$ cat src/rtl/fp16_acc_if.sv
// Command, operand, result and adder-port bundle for the fp16 accumulation controller.
// The slave modport is the controller's view. The master modport is the view of the environment that drives it.
interface fp16_acc_if #(
    parameter int CNT_W = 8
);
    logic             cmd_valid;
    logic [CNT_W-1:0] cmd_len;
    logic             cmd_ready;
    logic             in_valid;
    logic [15:0]      in_data;
    logic             in_ready;
    logic             out_valid;
    logic [15:0]      out_data;
    logic             out_err;
    logic             out_ready;
    logic [15:0]      add_a;
    logic [15:0]      add_b;
    logic             add_start;
    logic             add_done;
    logic [15:0]      add_sum;
    logic             busy;

    modport master (
        output cmd_valid, cmd_len, in_valid, in_data, out_ready, add_done, add_sum,
        input  cmd_ready, in_ready, out_valid, out_data, out_err, add_a, add_b, add_start, busy
    );

    modport slave (
        input  cmd_valid, cmd_len, in_valid, in_data, out_ready, add_done, add_sum,
        output cmd_ready, in_ready, out_valid, out_data, out_err, add_a, add_b, add_start, busy
    );
endinterface

$ cat src/rtl/fp16_acc_ctrl.sv
// Sequences a stream of fp16 terms through the shared multi-cycle adder and returns the running sum.
// This block does no arithmetic. A watchdog aborts the job when the adder never reports completion.
module fp16_acc_ctrl #(
    parameter int CNT_W   = 8,
    parameter int TIMEOUT = 64
) (
    input  logic      CLK,
    input  logic      RESETn,
    fp16_acc_if.slave bus
);
    localparam int              WD_W      = $clog2(TIMEOUT + 1) + 1;
    localparam logic [WD_W-1:0] TIMEOUT_V = WD_W'(TIMEOUT);
    localparam logic [WD_W-1:0] WD_ONE    = WD_W'(1);
    localparam logic [CNT_W-1:0] REM_ONE  = CNT_W'(1);
    localparam logic [CNT_W-1:0] REM_ZERO = {CNT_W{1'b0}};

    typedef enum logic [2:0] {
        S_IDLE     = 3'd0,
        S_FIRST    = 3'd1,
        S_WAIT_IN  = 3'd2,
        S_LAUNCH   = 3'd3,
        S_WAIT_ADD = 3'd4,
        S_OUT      = 3'd5
    } state_t;

    state_t           state_q, state_d;
    logic [15:0]      acc_q, acc_d;
    logic [CNT_W-1:0] rem_q, rem_d;
    logic             err_q, err_d;
    logic [WD_W-1:0]  wdog_q, wdog_d;
    logic [15:0]      add_a_q, add_a_d;
    logic [15:0]      add_b_q, add_b_d;
    logic             cmd_ready_q, cmd_ready_d;
    logic             in_ready_q, in_ready_d;
    logic             out_valid_q, out_valid_d;
    logic [15:0]      out_data_q, out_data_d;
    logic             out_err_q, out_err_d;
    logic             add_start_q, add_start_d;
    logic             busy_q, busy_d;

    // Next-state and datapath update; rem is tested before every decrement so it never wraps.
    always_comb begin
        state_d = state_q;
        acc_d   = acc_q;
        rem_d   = rem_q;
        err_d   = err_q;
        wdog_d  = wdog_q;
        add_a_d = add_a_q;
        add_b_d = add_b_q;
        case (state_q)
            S_IDLE: begin
                if (bus.cmd_valid && cmd_ready_q) begin
                    rem_d   = bus.cmd_len;
                    acc_d   = 16'h0000;
                    state_d = (bus.cmd_len == REM_ZERO) ? S_OUT : S_FIRST;
                end else begin
                    state_d = S_IDLE;
                end
            end
            S_FIRST: begin
                if (bus.in_valid) begin
                    acc_d   = bus.in_data;
                    rem_d   = rem_q - REM_ONE;
                    state_d = (rem_q == REM_ONE) ? S_OUT : S_WAIT_IN;
                end else begin
                    state_d = S_FIRST;
                end
            end
            S_WAIT_IN: begin
                if (bus.in_valid) begin
                    add_a_d = acc_q;
                    add_b_d = bus.in_data;
                    state_d = S_LAUNCH;
                end else begin
                    state_d = S_WAIT_IN;
                end
            end
            S_LAUNCH: begin
                // The launch cycle counts toward the wait, so the timeout is measured from add_start.
                wdog_d  = WD_ONE;
                state_d = S_WAIT_ADD;
            end
            S_WAIT_ADD: begin
                wdog_d = wdog_q + WD_ONE;
                if (bus.add_done) begin
                    acc_d   = bus.add_sum;
                    rem_d   = rem_q - REM_ONE;
                    state_d = (rem_q == REM_ONE) ? S_OUT : S_WAIT_IN;
                end else if (wdog_d >= TIMEOUT_V) begin
                    err_d   = 1'b1;
                    state_d = S_OUT;
                end else begin
                    state_d = S_WAIT_ADD;
                end
            end
            S_OUT: begin
                if (bus.out_ready) begin
                    err_d   = 1'b0;
                    state_d = S_IDLE;
                end else begin
                    state_d = S_OUT;
                end
            end
            default: begin
                state_d = S_IDLE;
            end
        endcase
    end

    // Output decode from the next state, so every port is a flop aligned with state_q.
    always_comb begin
        cmd_ready_d = (state_d == S_IDLE);
        in_ready_d  = (state_d == S_FIRST) || (state_d == S_WAIT_IN);
        out_valid_d = (state_d == S_OUT);
        out_data_d  = (state_d == S_OUT) ? acc_d : 16'h0000;
        out_err_d   = (state_d == S_OUT) ? err_d : 1'b0;
        add_start_d = (state_d == S_LAUNCH);
        busy_d      = (state_d != S_IDLE);
    end

    // State, datapath and output registers; reset abandons any job and any add in flight.
    always_ff @(posedge CLK or negedge RESETn) begin
        if (!RESETn) begin
            state_q     <= S_IDLE;
            acc_q       <= 16'h0000;
            rem_q       <= REM_ZERO;
            err_q       <= 1'b0;
            wdog_q      <= {WD_W{1'b0}};
            add_a_q     <= 16'h0000;
            add_b_q     <= 16'h0000;
            cmd_ready_q <= 1'b0;
            in_ready_q  <= 1'b0;
            out_valid_q <= 1'b0;
            out_data_q  <= 16'h0000;
            out_err_q   <= 1'b0;
            add_start_q <= 1'b0;
            busy_q      <= 1'b0;
        end else begin
            state_q     <= state_d;
            acc_q       <= acc_d;
            rem_q       <= rem_d;
            err_q       <= err_d;
            wdog_q      <= wdog_d;
            add_a_q     <= add_a_d;
            add_b_q     <= add_b_d;
            cmd_ready_q <= cmd_ready_d;
            in_ready_q  <= in_ready_d;
            out_valid_q <= out_valid_d;
            out_data_q  <= out_data_d;
            out_err_q   <= out_err_d;
            add_start_q <= add_start_d;
            busy_q      <= busy_d;
        end
    end

    assign bus.cmd_ready = cmd_ready_q;
    assign bus.in_ready  = in_ready_q;
    assign bus.out_valid = out_valid_q;
    assign bus.out_data  = out_data_q;
    assign bus.out_err   = out_err_q;
    assign bus.add_a     = add_a_q;
    assign bus.add_b     = add_b_q;
    assign bus.add_start = add_start_q;
    assign bus.busy      = busy_q;
endmodule

$ cat src/flat_wrapper.sv
// flat-port wrapper written by rule: the top's interface ports become plain ports
module fp16_acc_ctrl_flat 
#(
    parameter int CNT_W   = 8,
    parameter int TIMEOUT = 64
)
  (CLK, RESETn, bus_cmd_valid, bus_cmd_len, bus_in_valid, bus_in_data, bus_out_ready, bus_add_done, bus_add_sum, bus_cmd_ready, bus_in_ready, bus_out_valid, bus_out_data, bus_out_err, bus_add_a, bus_add_b, bus_add_start, bus_busy);
  fp16_acc_if #(.CNT_W(CNT_W)) bus_i ();
  input  logic CLK;
  input  logic RESETn;
  input wire logic [$bits(bus_i.cmd_valid)-1:0] bus_cmd_valid;
  input wire logic [$bits(bus_i.cmd_len)-1:0] bus_cmd_len;
  input wire logic [$bits(bus_i.in_valid)-1:0] bus_in_valid;
  input wire logic [$bits(bus_i.in_data)-1:0] bus_in_data;
  input wire logic [$bits(bus_i.out_ready)-1:0] bus_out_ready;
  input wire logic [$bits(bus_i.add_done)-1:0] bus_add_done;
  input wire logic [$bits(bus_i.add_sum)-1:0] bus_add_sum;
  output wire logic [$bits(bus_i.cmd_ready)-1:0] bus_cmd_ready;
  output wire logic [$bits(bus_i.in_ready)-1:0] bus_in_ready;
  output wire logic [$bits(bus_i.out_valid)-1:0] bus_out_valid;
  output wire logic [$bits(bus_i.out_data)-1:0] bus_out_data;
  output wire logic [$bits(bus_i.out_err)-1:0] bus_out_err;
  output wire logic [$bits(bus_i.add_a)-1:0] bus_add_a;
  output wire logic [$bits(bus_i.add_b)-1:0] bus_add_b;
  output wire logic [$bits(bus_i.add_start)-1:0] bus_add_start;
  output wire logic [$bits(bus_i.busy)-1:0] bus_busy;
  assign bus_i.cmd_valid = bus_cmd_valid;
  assign bus_i.cmd_len = bus_cmd_len;
  assign bus_i.in_valid = bus_in_valid;
  assign bus_i.in_data = bus_in_data;
  assign bus_i.out_ready = bus_out_ready;
  assign bus_i.add_done = bus_add_done;
  assign bus_i.add_sum = bus_add_sum;
  assign bus_cmd_ready = bus_i.cmd_ready;
  assign bus_in_ready = bus_i.in_ready;
  assign bus_out_valid = bus_i.out_valid;
  assign bus_out_data = bus_i.out_data;
  assign bus_out_err = bus_i.out_err;
  assign bus_add_a = bus_i.add_a;
  assign bus_add_b = bus_i.add_b;
  assign bus_add_start = bus_i.add_start;
  assign bus_busy = bus_i.busy;
  fp16_acc_ctrl #(.CNT_W(CNT_W), .TIMEOUT(TIMEOUT)) u_core (.CLK(CLK), .RESETn(RESETn), .bus(bus_i));
endmodule
$ cat config.mk
export PLATFORM = ihp-sg13g2
export DESIGN_NAME = fp16_acc_ctrl_flat
export DESIGN_NICKNAME = d
export VERILOG_FILES = /design/src/rtl/fp16_acc_if.sv /design/src/rtl/fp16_acc_ctrl.sv /design/src/flat_wrapper.sv
export SDC_FILE = /design/constraint.sdc
export NUM_CORES = 1
export LEC_CHECK = 0
export ABC_AREA = 1
export BUFFER_PORTS_ARGS = -buffer_cell sg13g2_buf_2
export CORE_MARGIN = 20
export CORE_UTILIZATION = 42
export DETAILED_ROUTE_END_ITERATION = 8
export PLACE_DENSITY = 0.64
export SYNTH_ARGS = -nofsm -noshare
export SYNTH_HDL_FRONTEND = slang
export SYNTH_SLANG_ARGS = --single-unit
$ cat constraint.sdc
create_clock -name CLK -period 1.3 [get_ports CLK]
set_input_delay 0.26 -clock CLK [delete_from_list [all_inputs] [get_ports CLK]]
set_output_delay 0.26 -clock CLK [all_outputs]
set_load 0.03 [all_outputs]
After elaboration in Yosys (flattened, before gate mapping)
Cells that the tools add are included.
- $add $sub $neg: 2
- multipliers: 0
- div/mod/pow operators: 0
- $lt $le $gt $ge: 1
- equality and inequality tests: 13
- shift operators: 0
- mux-type cells: 24
- bitwise logic cells: 0
- reductions and logical operators: 10
- operator list (operator ; count):
    $mux W16 ; 4
    $pmux W16 S3 ; 1
    $mux W8 ; 3
    $pmux W8 S3 ; 1
    $mux W3 ; 6
    $pmux W3 S6 ; 1
    $pmux W8 S2 ; 1
    $eq A3 B2 Y1 const B ; 4
    $eq A3 B3 Y1 const B ; 3
    $add A8 B1 Y8 const B ; 1
    $eq A8 B1 Y1 const B ; 1
    $ge A8 B7 Y1 const B ; 1
    $logic_not A8 Y1 ; 1
    $sub A8 B1 Y8 const B ; 1
    $eq A3 B1 Y1 const B ; 2
    $logic_not A3 Y1 ; 2
    $mux W1 ; 6
    $reduce_bool A3 Y1 ; 2
    $ne A2 B2 Y1 const B ; 2
    $reduce_and A4 Y1 ; 1
    $ne A2 B1 Y1 const B ; 1
    $pmux W1 S2 ; 1
    $reduce_and A2 Y1 ; 1
    $reduce_bool A2 Y1 ; 1
    2 further kinds ; 2
- bits in registers: 90
- latch bits: 0
- RAM bits: 0
- memory bits (read-only): 0
- input bits: 46
- output and inout port bits: 54
- logic and storage cells: 64
- memories kept: 0

Logic depth before layout (Yosys ltp)
Gate-level depths: netlist (run 1).
- depth after elaboration: 7
- depth in mapped cells: 11
- gate-level depth less buffers: 10

Worst setup path before layout (run 1)
OpenSTA, ideal clock, no wires.
- path type: reg-to-reg
- start: register u_core.state_q[1]
- end: register u_core.out_data_q[1], in the netlist u_core.bus.out_data[1]
- setup time: 0.124 ns
- arrival: 1.031 ns
- required time: 1.176 ns
- setup slack: 0.145 ns
- cell stages (with the launch flop): 11
- path buffers: 1
- period minus slack after synthesis: 1.155 ns
- path through: dfrbpq_1 -> inv_4 -> nand2_2 -> nor2_1 -> inv_1 -> nand2_1 -> o21ai_1 -> inv_4 -> buf_8 -> o21ai_1 -> nor2b_1
- elaborated cells between the ends (all ways): 10
- those cells by class: eq/ne: 6; mux: 3; reduce/logical: 1
- RTL lines (element ; line ; RTL):
    from (decl) ; fp16_acc_ctrl.sv:26 ; state_t state_q, state_d;
    from (signal assigned) ; fp16_acc_ctrl.sv:139 ; state_q <= state_d;
    $eq A3 B3 Y1, or another cell as far along ; fp16_acc_ctrl.sv:50 ; case (state_q)
    $pmux W16 S3 * ; fp16_acc_ctrl.sv:50 ;
    via u_core.acc_d[1] ; fp16_acc_ctrl.sv:27 ; logic [15:0] acc_q, acc_d;
    $mux W16 * ; fp16_acc_ctrl.sv:115 ; out_data_d = (state_d == S_OUT) ? acc_d : 16'h0000;
    via u_core.out_data_d[1] ; fp16_acc_ctrl.sv:36 ; logic [15:0] out_data_q, out_data_d;
    to (signal assigned) ; fp16_acc_ctrl.sv:149 ; out_data_q <= out_data_d;
    to (decl) ; fp16_acc_ctrl.sv:36 ;
The timed path passes the listed nets; every way through them passes the cells marked *.
A chain may end at the register's enable or synchronous reset.

Worst setup path after layout (run 1)
- start: register u_core.state_q[0]
- end: register u_core.out_err_q, in the netlist u_core.bus.out_err
- longest elaborated chain between the ends: 4
- elaborated cells between the ends (all ways): 10
- those cells by class: eq/ne: 6; mux: 3; reduce/logical: 1
- RTL lines (element ; line ; RTL):
    $eq A3 B3 Y1, or another cell as far along ; fp16_acc_ctrl.sv:50 ;
    $pmux W3 S6 * ; fp16_acc_ctrl.sv:50 ;
    via u_core.state_d[0] ; fp16_acc_ctrl.sv:26 ;
    $eq A3 B3 Y1 * ; fp16_acc_ctrl.sv:116 ; out_err_d = (state_d == S_OUT) ? err_d : 1'b0;
    $mux W1 * ; fp16_acc_ctrl.sv:116 ;
    via u_core.out_err_d ; fp16_acc_ctrl.sv:37 ; logic out_err_q, out_err_d;
    to (signal assigned) ; fp16_acc_ctrl.sv:150 ; out_err_q <= out_err_d;
    to (decl) ; fp16_acc_ctrl.sv:37 ;
Marked as above.

==> flow_metrics.tcl, run 1 <==
set metrics [dict create \
    status "finished with violations" \
    violations "fanout limit" \
    crit_slowest_cell "dfrbpq_2" \
    ctsRootBufferMaster "buf_4" \
    drc 0 \
    start_util_pct 43.2 \
    totalWireLength_um 14000 \
    io_pins 100 \
    dp_hpwl_um 11100 \
    dr_wl_metal3_um 6170 \
    final_core_util_pct 54.6 \
    cts_max_level 4 \
    critPathKind "register to register" \
    grt_max_degree 17 \
    avgSynthCellArea_um2 18.8 \
    vias 3019 \
    placementRows 33 \
    antenna_found_initial 0 \
    die_y_um 168 \
    mappedNetlistNets 412 \
    clk_latency_ns 0.34 \
    cpLargestDelayFamily "simple AND/OR/NAND/NOR gates" \
    drive_gt1_share_pct 30.0 \
    design_area_mm2 0.00869 \
    wl_metal2_um 7580 \
    max_cap_violations 0 \
    setup_viol 0 \
    end_kind "register" \
    tightest_slew_ns 0.231 \
    fmax_ghz 0.819 \
    p_leak_nw 501 \
    clock-sinks 90 \
    fin_crit_ns 1.22 \
    synth-seq-cells 90 \
    hold_class "input port to register" \
    synth_area_mm2 0.00688 \
    path_common_cell "nand2_2" \
    grt_pass1_wl_um 21500 \
    drt_iter0_markers 148 \
    grt_overflow_total 0 \
    cts_hold_buf 0 \
    wl_metal4_um 183 \
    dp_cells 507 \
    placed_cell_area_mm2 0.00808 \
    grt_pass1_vias 3186 \
    ys_types 24 \
    core_area_mm2 0.0159 \
    fillCellCount 892 \
    power_density_mw_per_mm2 1120 \
    drv_fanout 1 \
    netlist_instances 366 \
    ys_seq_area_share_pct 64.1 \
    finalMaxSlewViolations 0 \
    ant_nets 0 \
    cts_buffer_depth 2 \
    path_buf_inv 4 \
    track_usage_pct 6.78 \
    via_per_inst 5.59 \
    crit_fanout 5 \
    io_buffers 99 \
    clk_pin_slew_ns 0.04 \
    cts_tree "built" \
    area_growth_pct 26.4 \
    fin_skew_ns 0.00449 \
    r2r_start "u_core.state_q[0]$_DFF_PN0_" \
    peakVddDrop_uv 8430 \
    taps 0 \
    critPathRequiredTime_ns 1.51 \
    cp_cell_sequence "inv_2 > nand2_2 > nor2_1 > buf_2 > nand2_2 > a22oi_1 > nor2b_1 > nand2_2 > nand2_2 > buf_8 > buf_8 > nor2_1" \
    cts_buffers 17 \
    relSlewSlack_pct 90.8 \
    dieArea_mm2 0.0282 \
    yosysWarnings 1 \
    crit_start "u_core.state_q[0]$_DFF_PN0_" \
    diodes 0 \
    final.period_utilization_pct 93.9 \
    min_from "bus_in_data[10]" \
    routedWlPerCell_um 25.8 \
    start_kind "register" \
    final_hold_viol_count 0 \
    power.total_w 0.00973 \
    chipWidth_um 168 \
    gp_congestion 0.529 \
    critPathMaxStageDelay_ns 0.19 \
    final_nets 582 \
    instances_no_fill 540 \
    drtPass1Iterations 4 \
    cp.arrival_ns 1.43 \
]
==> worst reg2reg max path, stage by stage, from the launching register on <==
cell      delay (ns)
dfrbpq_2        0.19
inv_2           0.04
nand2_2         0.05
nor2_1          0.09
buf_2           0.13
nand2_2         0.08
a22oi_1         0.10
nor2b_1         0.07
nand2_2         0.05
nand2_2         0.06
buf_8           0.09
buf_8           0.08
nor2_1          0.05
==> logic make-up (layout without fill, tap and decap cells) <==
logic type             Yosys count  count (layout)  synth area share [%]
muxes                           16              16                  4.22
AOI/OAI and AO/OA               82              82                  11.5
buffers and inverters           64             238                  6.28
DFF                             90              90                  64.1
and+or+nand+nor                114             114                  13.9
==> cells in the mapped netlist, drive strengths merged <==
cell / n / share of area (%)
a22oi: 20 / 3.2
nand2: 48 / 5.3
dfrbpq: 90 / 64
nor2: 17 / 1.8
nand3: 12 / 1.6
nor2b: 21 / 2.8
a21oi: 7 / 0.92
a21o: 4 / 0.74
nand4: 2 / 0.32
nor4: 2 / 0.32
inv: 52 / 4.4
nor3: 7 / 1.0
nand2b: 5 / 0.66
mux2: 16 / 4.2
buf: 12 / 1.9
o21ai: 51 / 6.7
==> layout make-up <==
| class | count | area [um^2] | area share [%] |
|---|---|---|---|
| clock buffer | 17 | 392 | 4.51 |
| clock inverter | 6 | 32.7 | 0.376 |
| timing repair buffer | 163 | 1490 | 17.1 |
| inverter | 52 | 305 | 3.51 |
| sequential | 90 | 4420 | 50.8 |
| multi-input combinational | 212 | 2060 | 23.7 |
==> what timing repair did <==
action                     CTS  global route
setup buffers                0            10
gates resized for setup      0            23
setup endpoints to repair    0            30
==> state kept, by name (all words and copies together), names as in the netlist, 3 cells and up <==
register and flops:
u_core.acc_q 16, u_core.bus.add_a 16, u_core.bus.add_b 16, u_core.bus.out_data 16, u_core.rem_q 8, u_core.wdog_q 8, u_core.state_q 3
==> report_power, final <==
part / internal, W / switching [W]
logic: 0.00113 / 0.00168
clock network: 0.000942 / 0.000691
registers: 0.00503 / 0.000263
==> cell usage in the layout, fill, tap and decap left out, drive strengths merged <==
| master | count |
|---|---|
| mux2 | 16 |
| nand2 | 48 |
| o21ai | 51 |
| dfrbpq | 90 |
| a21oi | 7 |
| nor4 | 2 |
| nand4 | 2 |
| nand2b | 5 |
| nor2 | 17 |
| nand3 | 12 |
| inv | 58 |
| nor3 | 7 |
| a22oi | 20 |
| nor2b | 21 |
| a21o | 4 |
| buf | 180 |
==> layer usage <==
metal,GRT usage [%],vias up,share of wire [%]
Metal5,0,-,0.14
Metal4,0,2,1.3
Metal3,10.6,49,44
Metal2,17.4,1334,54
Metal1,-,1634,-
==> worst paths after layout <==
| kind | end | slack (ns) | cells past startpoint |
|---|---|---|---|
| worst max-delay path | u_core.bus.out_err$_DFF_PN0_ | 0.08 | 12 |
| worst min-delay path | u_core.bus.add_b[10]$_DFFE_PN0P_ | 0.12 | 2 |
| worst min register to register | u_core.bus.add_a[10]$_DFFE_PN0P_ | 0.29 | 2 |
| min in group asynchronous | u_core.wdog_q[5]$_DFFE_PN0P_ | 0.24 | 2 |
| max in group asynchronous | u_core.bus.add_b[11]$_DFFE_PN0P_ | 0.72 | 3 |
| worst max register to register | u_core.bus.out_err$_DFF_PN0_ | 0.08 | 12 |
==> per-stage QoR <==
step | hold WS [ns] | worst slack (ns) | setup TNS (ns)
finish | 0.122 | 0.0794 | 0
global route | 0.0992 | -0.0163 | -0.115
CTS | 0.111 | 0.0269 | 0
detailed placement | 0.281 | 0.0322 | 0
global placement | 0.279 | 0.0333 | 0
floorplan | 0.281 | 0.145 | 0
Note: power is estimated with default switching activity, not from simulation.
==> inputs of run 2 (changes only) <==
Settings changed: PLACE_DENSITY 0.64 to 0.66.
==> flow_metrics.tcl, run 2 (synthesis results as in run 1) <==
set metrics [dict create \
    setup_viol 0 \
    switching_share_pct 27.1 \
    final.period_utilization_pct 97.3 \
    max_cap_violations 0 \
    clock-sinks 90 \
    start_kind "register" \
    fin_skew_ns 0.00648 \
    tns_ns 0 \
    grt_max_degree 17 \
    instances_no_fill 532 \
    crit_slowest_cell "dfrbpq_2" \
    drt_iter0_markers 87 \
    cts_buffer_depth 2 \
    worst_slack_ns 0.0346 \
    crit_end "u_core.bus.out_data[3]$_DFF_PN0_" \
    critPathRequiredTime_ns 1.52 \
    area_growth_pct 25.2 \
    gp_congestion 0.544 \
    r2r_start "u_core.wdog_q[1]$_DFFE_PN0P_" \
    drtPass1Iterations 4 \
    dieArea_mm2 0.0282 \
    taps 0 \
    status "finished with violations" \
    r2r_end "u_core.bus.out_data[3]$_DFF_PN0_" \
    cts_hold_buf 0 \
    wl_metal2_um 7500 \
    hold_class "input port to register" \
    dp_hpwl_um 10900 \
    wl_metal4_um 208 \
    final_cell_mix "113 x buf_2, 88 x dfrbpq_1, 52 x inv_1" \
    final_nets 574 \
    r2r_cells 11 \
    core_area_mm2 0.0159 \
    rsz0062_at_grt "true" \
    final_core_util_pct 54.1 \
    tightest_slew_ns 0.220 \
    relSlewSlack_pct 91.2 \
    path_depth 11 \
    drv_fanout 1 \
    power.share.clock_pct 16.8 \
    cpLargestDelayFamily "simple AND/OR/NAND/NOR gates" \
    finalMaxSlewViolations 0 \
    final_common_cell "buf_2" \
    io_pins 100 \
    grt_overflow_total 0 \
    final_hold_viol_count 0 \
    totalWireLength_um 13900 \
    diodes 0 \
    die_y_um 168 \
    dr_wl_metal3_um 6190 \
    cts_max_level 4 \
    antenna_found_initial 0 \
    vias 3029 \
    routedWlPerCell_um 26.2 \
    io_buffers 99 \
    cts_tree "built" \
    comb_power_share_pct 28.8 \
    p_switching_w 0.00263 \
    critPathKind "register to register" \
    peakVddDrop_uv 26500 \
    clk_pin_slew_ns 0.04 \
    fmax_ghz 0.790 \
    path_buf_inv 1 \
    drc 0 \
    cell_internal_pwr_w 0.00707 \
    via_per_inst 5.69 \
    drive_gt1_share_pct 29.5 \
    power_frac_seq_pct 54.4 \
    chipWidth_um 168 \
    r2r_slack_ns 0.03 \
    ctsRootBufferMaster "buf_4" \
    fin_crit_ns 1.27 \
    end_kind "register" \
    grt_pass1_vias 3225 \
    p_leak_nw 504 \
    clk_latency_ns 0.34 \
    ant_nets 0 \
    track_usage_pct 6.69 \
    cp_cell_sequence "nand3_1 > nor3_2 > nand2_1 > nand2_1 > nand3_1 > nand2_1 > nand2_2 > nand2_2 > nand2_2 > buf_4 > nor2b_1" \
    placementRows 33 \
    crit_fanout 5 \
    dp_cells 500 \
    grt_pass1_wl_um 21100 \
    violations "fanout limit" \
    cts_buffers 17 \
    power_density_mw_per_mm2 1130 \
    start_util_pct 43.2 \
    critPathMaxStageDelay_ns 0.19 \
    cp.arrival_ns 1.48 \
    crit_start "u_core.wdog_q[1]$_DFFE_PN0P_" \
    dp_slack_ns 0.00136 \
]
-- run 2: changes by cell type in the layout (fill, tap and decap cells not counted), moves of 2 or more --
cell      previous run  this run
dfrbpq_1            85        88
buf_4                3         5
buf_1               42        35
dfrbpq_2             5         2
buf_8               21        19
-- run 2: power by group through the flow --
stage,Clock [W],Combinational (W),Sequential [W]
2_1_floorplan,0,0.00129,0.00579
3_3_place_gp,0,0.00268,0.00531
3_5_place_dp,0,0.00271,0.00533
4_1_cts,0.00166,0.00274,0.00529
5_1_grt,0.00177,0.00305,0.00535
6_report,0.00163,0.00279,0.00528
-- run 2: cell type report --
cell class	instances	area (um^2)
sequential	90	4410
inverter	52	308
clock inverter	6	32.7
multi-input combinational	212	2060
clock buffer	17	392
fill	900	7320
timing repair buffer	155	1410
-- run 2: repair_timing --
action / 4_1_cts / 5_1_grt
setup buffers: 1 / 8
gates resized for setup: 1 / 18
endpoints found under the setup margin: 6 / 33
pin swaps: 1 / 7
-- run 2: per-stage QoR --
stage	area (um^2)	total power (W)	hold slack (ns)
2_1_floorplan	6880	0.00708	0.281
4_1_cts	8480	0.00969	0.105
6_report	8610	0.00970	0.118
3_5_place_dp	8050	0.00804	0.283
3_3_place_gp	8050	0.00799	0.278
5_1_grt	8610	0.0102	0.0814
-- run 2: routing by layer --
layer	share of wire, %	global-route usage, %	vias up
Metal1	-	-	1613
Metal2	54	16.8	1360
Metal3	44	10.7	54
Metal4	1.5	0	2
Metal5	0.12	0	-
-- run 2: worst min path at each step --
stage,startpoint,endpoint,slack (ns),depth (start not counted)
2_1_floorplan,u_core.rem_q[2]$_DFFE_PN0P_,u_core.rem_q[2]$_DFFE_PN0P_,0.28,2
3_3_place_gp,u_core.bus.add_a[7]$_DFFE_PN0P_,u_core.bus.add_a[7]$_DFFE_PN0P_,0.28,2
3_5_place_dp,u_core.bus.add_a[9]$_DFFE_PN0P_,u_core.bus.add_a[9]$_DFFE_PN0P_,0.28,2
4_1_cts,bus_in_data[7],u_core.bus.add_b[7]$_DFFE_PN0P_,0.11,2
5_1_grt,bus_in_data[9],u_core.bus.add_b[9]$_DFFE_PN0P_,0.08,2
6_report,bus_in_data[7],u_core.bus.add_b[7]$_DFFE_PN0P_,0.12,2
==> inputs of run 3 (changes only) <==
Settings changed: BUFFER_PORTS_ARGS -buffer_cell sg13g2_buf_2 to not set, CTS_BUF_LIST set to sg13g2_buf_8, DONT_BUFFER_PORTS set to 1, PLACE_DENSITY 0.66 to not set.
==> flow_metrics.tcl, run 3 (synthesis results as in run 1) <==
set metrics [dict create \
    switching_share_pct 27.0 \
    violations "fanout limit" \
    cell_internal_pwr_w 0.00685 \
    grt_pass1_wl_um 19100 \
    p_switching_w 0.00253 \
    gp_congestion 0.547 \
    rsz0062_at_grt "true" \
    area_growth_pct 11.7 \
    r2r_slack_ns 0.01 \
    final_cell_mix "88 x dfrbpq_1, 51 x inv_1, 51 x o21ai_1" \
    diodes 0 \
    drive_gt1_share_pct 14.9 \
    tightest_slew_ns 0.201 \
    power_density_mw_per_mm2 1220 \
    power.total_w 0.00937 \
    whs_ns 0.135 \
    drt_iter0_markers 124 \
    io_buffers 0 \
    fmax_ghz 0.777 \
    crit_fanout 5 \
    max_cap_violations 0 \
    status "finished with violations" \
    dieArea_mm2 0.0282 \
    chipWidth_um 168 \
    drtPass1Iterations 4 \
    cp.arrival_ns 1.39 \
    grt_pass1_vias 2664 \
    wl_metal2_um 6840 \
    via_per_inst 6.29 \
    design_area_mm2 0.00768 \
    track_usage_pct 6.20 \
    crit_start "u_core.wdog_q[1]$_DFFE_PN0P_" \
    drc 0 \
    cpLargestDelayFamily "simple AND/OR/NAND/NOR gates" \
    placementRows 33 \
    fin_crit_ns 1.29 \
    dp_hpwl_um 9610 \
    drv_fanout 1 \
    cts_tree "built" \
    critPathRequiredTime_ns 1.41 \
    crit_end "u_core.bus.out_data[3]$_DFF_PN0_" \
    placed_cell_area_mm2 0.00700 \
    end_kind "register" \
    path_buf_inv 1 \
    die_y_um 168 \
    taps 0 \
    start_util_pct 43.2 \
    cts_buffer_depth 2 \
    io_pins 100 \
    crit_slowest_cell "dfrbpq_2" \
    final_hold_viol_count 0 \
    comb_power_share_pct 19.6 \
    path_depth 11 \
    final_common_cell "dfrbpq_1" \
    path_common_cell "nand2_2" \
    final_nets 466 \
    peakVddDrop_uv 10400 \
    final.period_utilization_pct 99.0 \
    ctsRootBufferMaster "buf_8" \
    ant_nets 0 \
    finalMaxSlewViolations 0 \
    relSlewSlack_pct 92.0 \
    wl_metal4_um 216 \
    p_leak_nw 558 \
    dr_wl_metal3_um 5950 \
    antenna_found_initial 0 \
    hold_class "input port to asynchronous set/reset pin" \
    setup_viol 0 \
    cp_cell_sequence "nand3_1 > nor3_2 > nand2_2 > nand2_2 > nand3_1 > nand2_1 > nand2_2 > nand2_2 > nand2_2 > buf_8 > nor2b_1" \
    r2r_start "u_core.wdog_q[1]$_DFFE_PN0P_" \
    cts_max_level 4 \
    cts_hold_buf 0 \
    r2r_end "u_core.bus.out_data[3]$_DFF_PN0_" \
    cts_buffers 17 \
    power.share.clock_pct 17.7 \
    power_frac_seq_pct 62.7 \
    critPathKind "register to register" \
    fin_skew_ns 0.00375 \
    core_area_mm2 0.0159 \
    grt_max_degree 91 \
    clk_pin_slew_ns 0.03 \
    vias 2668 \
    clock-sinks 90 \
    routedWlPerCell_um 30.7 \
    r2r_cells 11 \
    critPathMaxStageDelay_ns 0.19 \
    grt_overflow_total 0 \
    clk_latency_ns 0.23 \
    totalWireLength_um 13000 \
    start_kind "register" \
]
==> run 3: how the worst min path moves through the flow <==
stage                                      startpoint                              end  depth (start not counted)
after CTS                                      RESETn      u_core.rem_q[2]$_DFFE_PN0P_                          0
after floorplan           u_core.rem_q[2]$_DFFE_PN0P_      u_core.rem_q[2]$_DFFE_PN0P_                          2
after global placement      u_core.acc_q[8]$_DFF_PN0_  u_core.bus.add_a[8]$_DFFE_PN0P_                          2
after global routing                   bus_in_data[3]  u_core.bus.add_b[3]$_DFFE_PN0P_                          1
after detailed placement    u_core.acc_q[6]$_DFF_PN0_  u_core.bus.add_a[6]$_DFFE_PN0P_                          2
final                                          RESETn      u_core.rem_q[2]$_DFFE_PN0P_                          0
==> run 3: worst register-to-register path, stage delays in order (launching register included) <==
cell      delay (ns)
dfrbpq_2        0.19
nand3_1         0.13
nor3_2          0.15
nand2_2         0.08
nand2_2         0.03
nand3_1         0.09
nand2_1         0.07
nand2_2         0.07
nand2_2         0.05
nand2_2         0.12
buf_8           0.12
nor2b_1         0.06
==> run 3: power groups by stage <==
stage / clock (W) / combinational (W) / sequential (W)
global placement: 0 / 0.00162 / 0.00592
detailed placement: 0 / 0.00166 / 0.00593
global route: 0.00179 / 0.00208 / 0.00595
floorplan: 0 / 0.00129 / 0.00579
CTS: 0.00170 / 0.00167 / 0.00591
finish: 0.00166 / 0.00184 / 0.00588
==> run 3: layout make-up <==
| cell class | instances | area [um^2] |
|---|---|---|
| flip-flops and latches | 90 | 4410 |
| inverters | 52 | 307 |
| clock buffers | 17 | 401 |
| clock inverters | 6 | 32.7 |
| fillers | 907 | 8240 |
| repair buffers | 47 | 448 |
| multi-input cells | 212 | 2080 |
==> run 3: what timing repair did <==
action / 4_1_cts / 5_1_grt
cloned: 0 / 0
resized for setup: 3 / 27
setup endpoints to repair: 10 / 37
pin swaps: 1 / 10
setup buffers: 1 / 17
==> run 3: stage by stage <==
stage | setup TNS (ns) | setup slack (ns) | utilization, % | std cells
2_1_floorplan | 0 | 0.145 | - | 366
3_3_place_gp | 0 | 0.0211 | 44.0 | 383
3_5_place_dp | -0.00654 | -0.00599 | 44.0 | 383
4_1_cts | 0 | 0.0181 | 46.8 | 407
5_1_grt | -1.21 | -0.0841 | 48.2 | 424
6_report | 0 | 0.0126 | 48.2 | 424
==> run 3: layer usage <==
layer	vias to the layer above	global-route usage, %	part of all wire, %
Metal1	1392	-	-
Metal2	1224	15.0	53
Metal3	52	10.3	46
Metal4	0	0.0808	1.7
Metal5	-	0	0
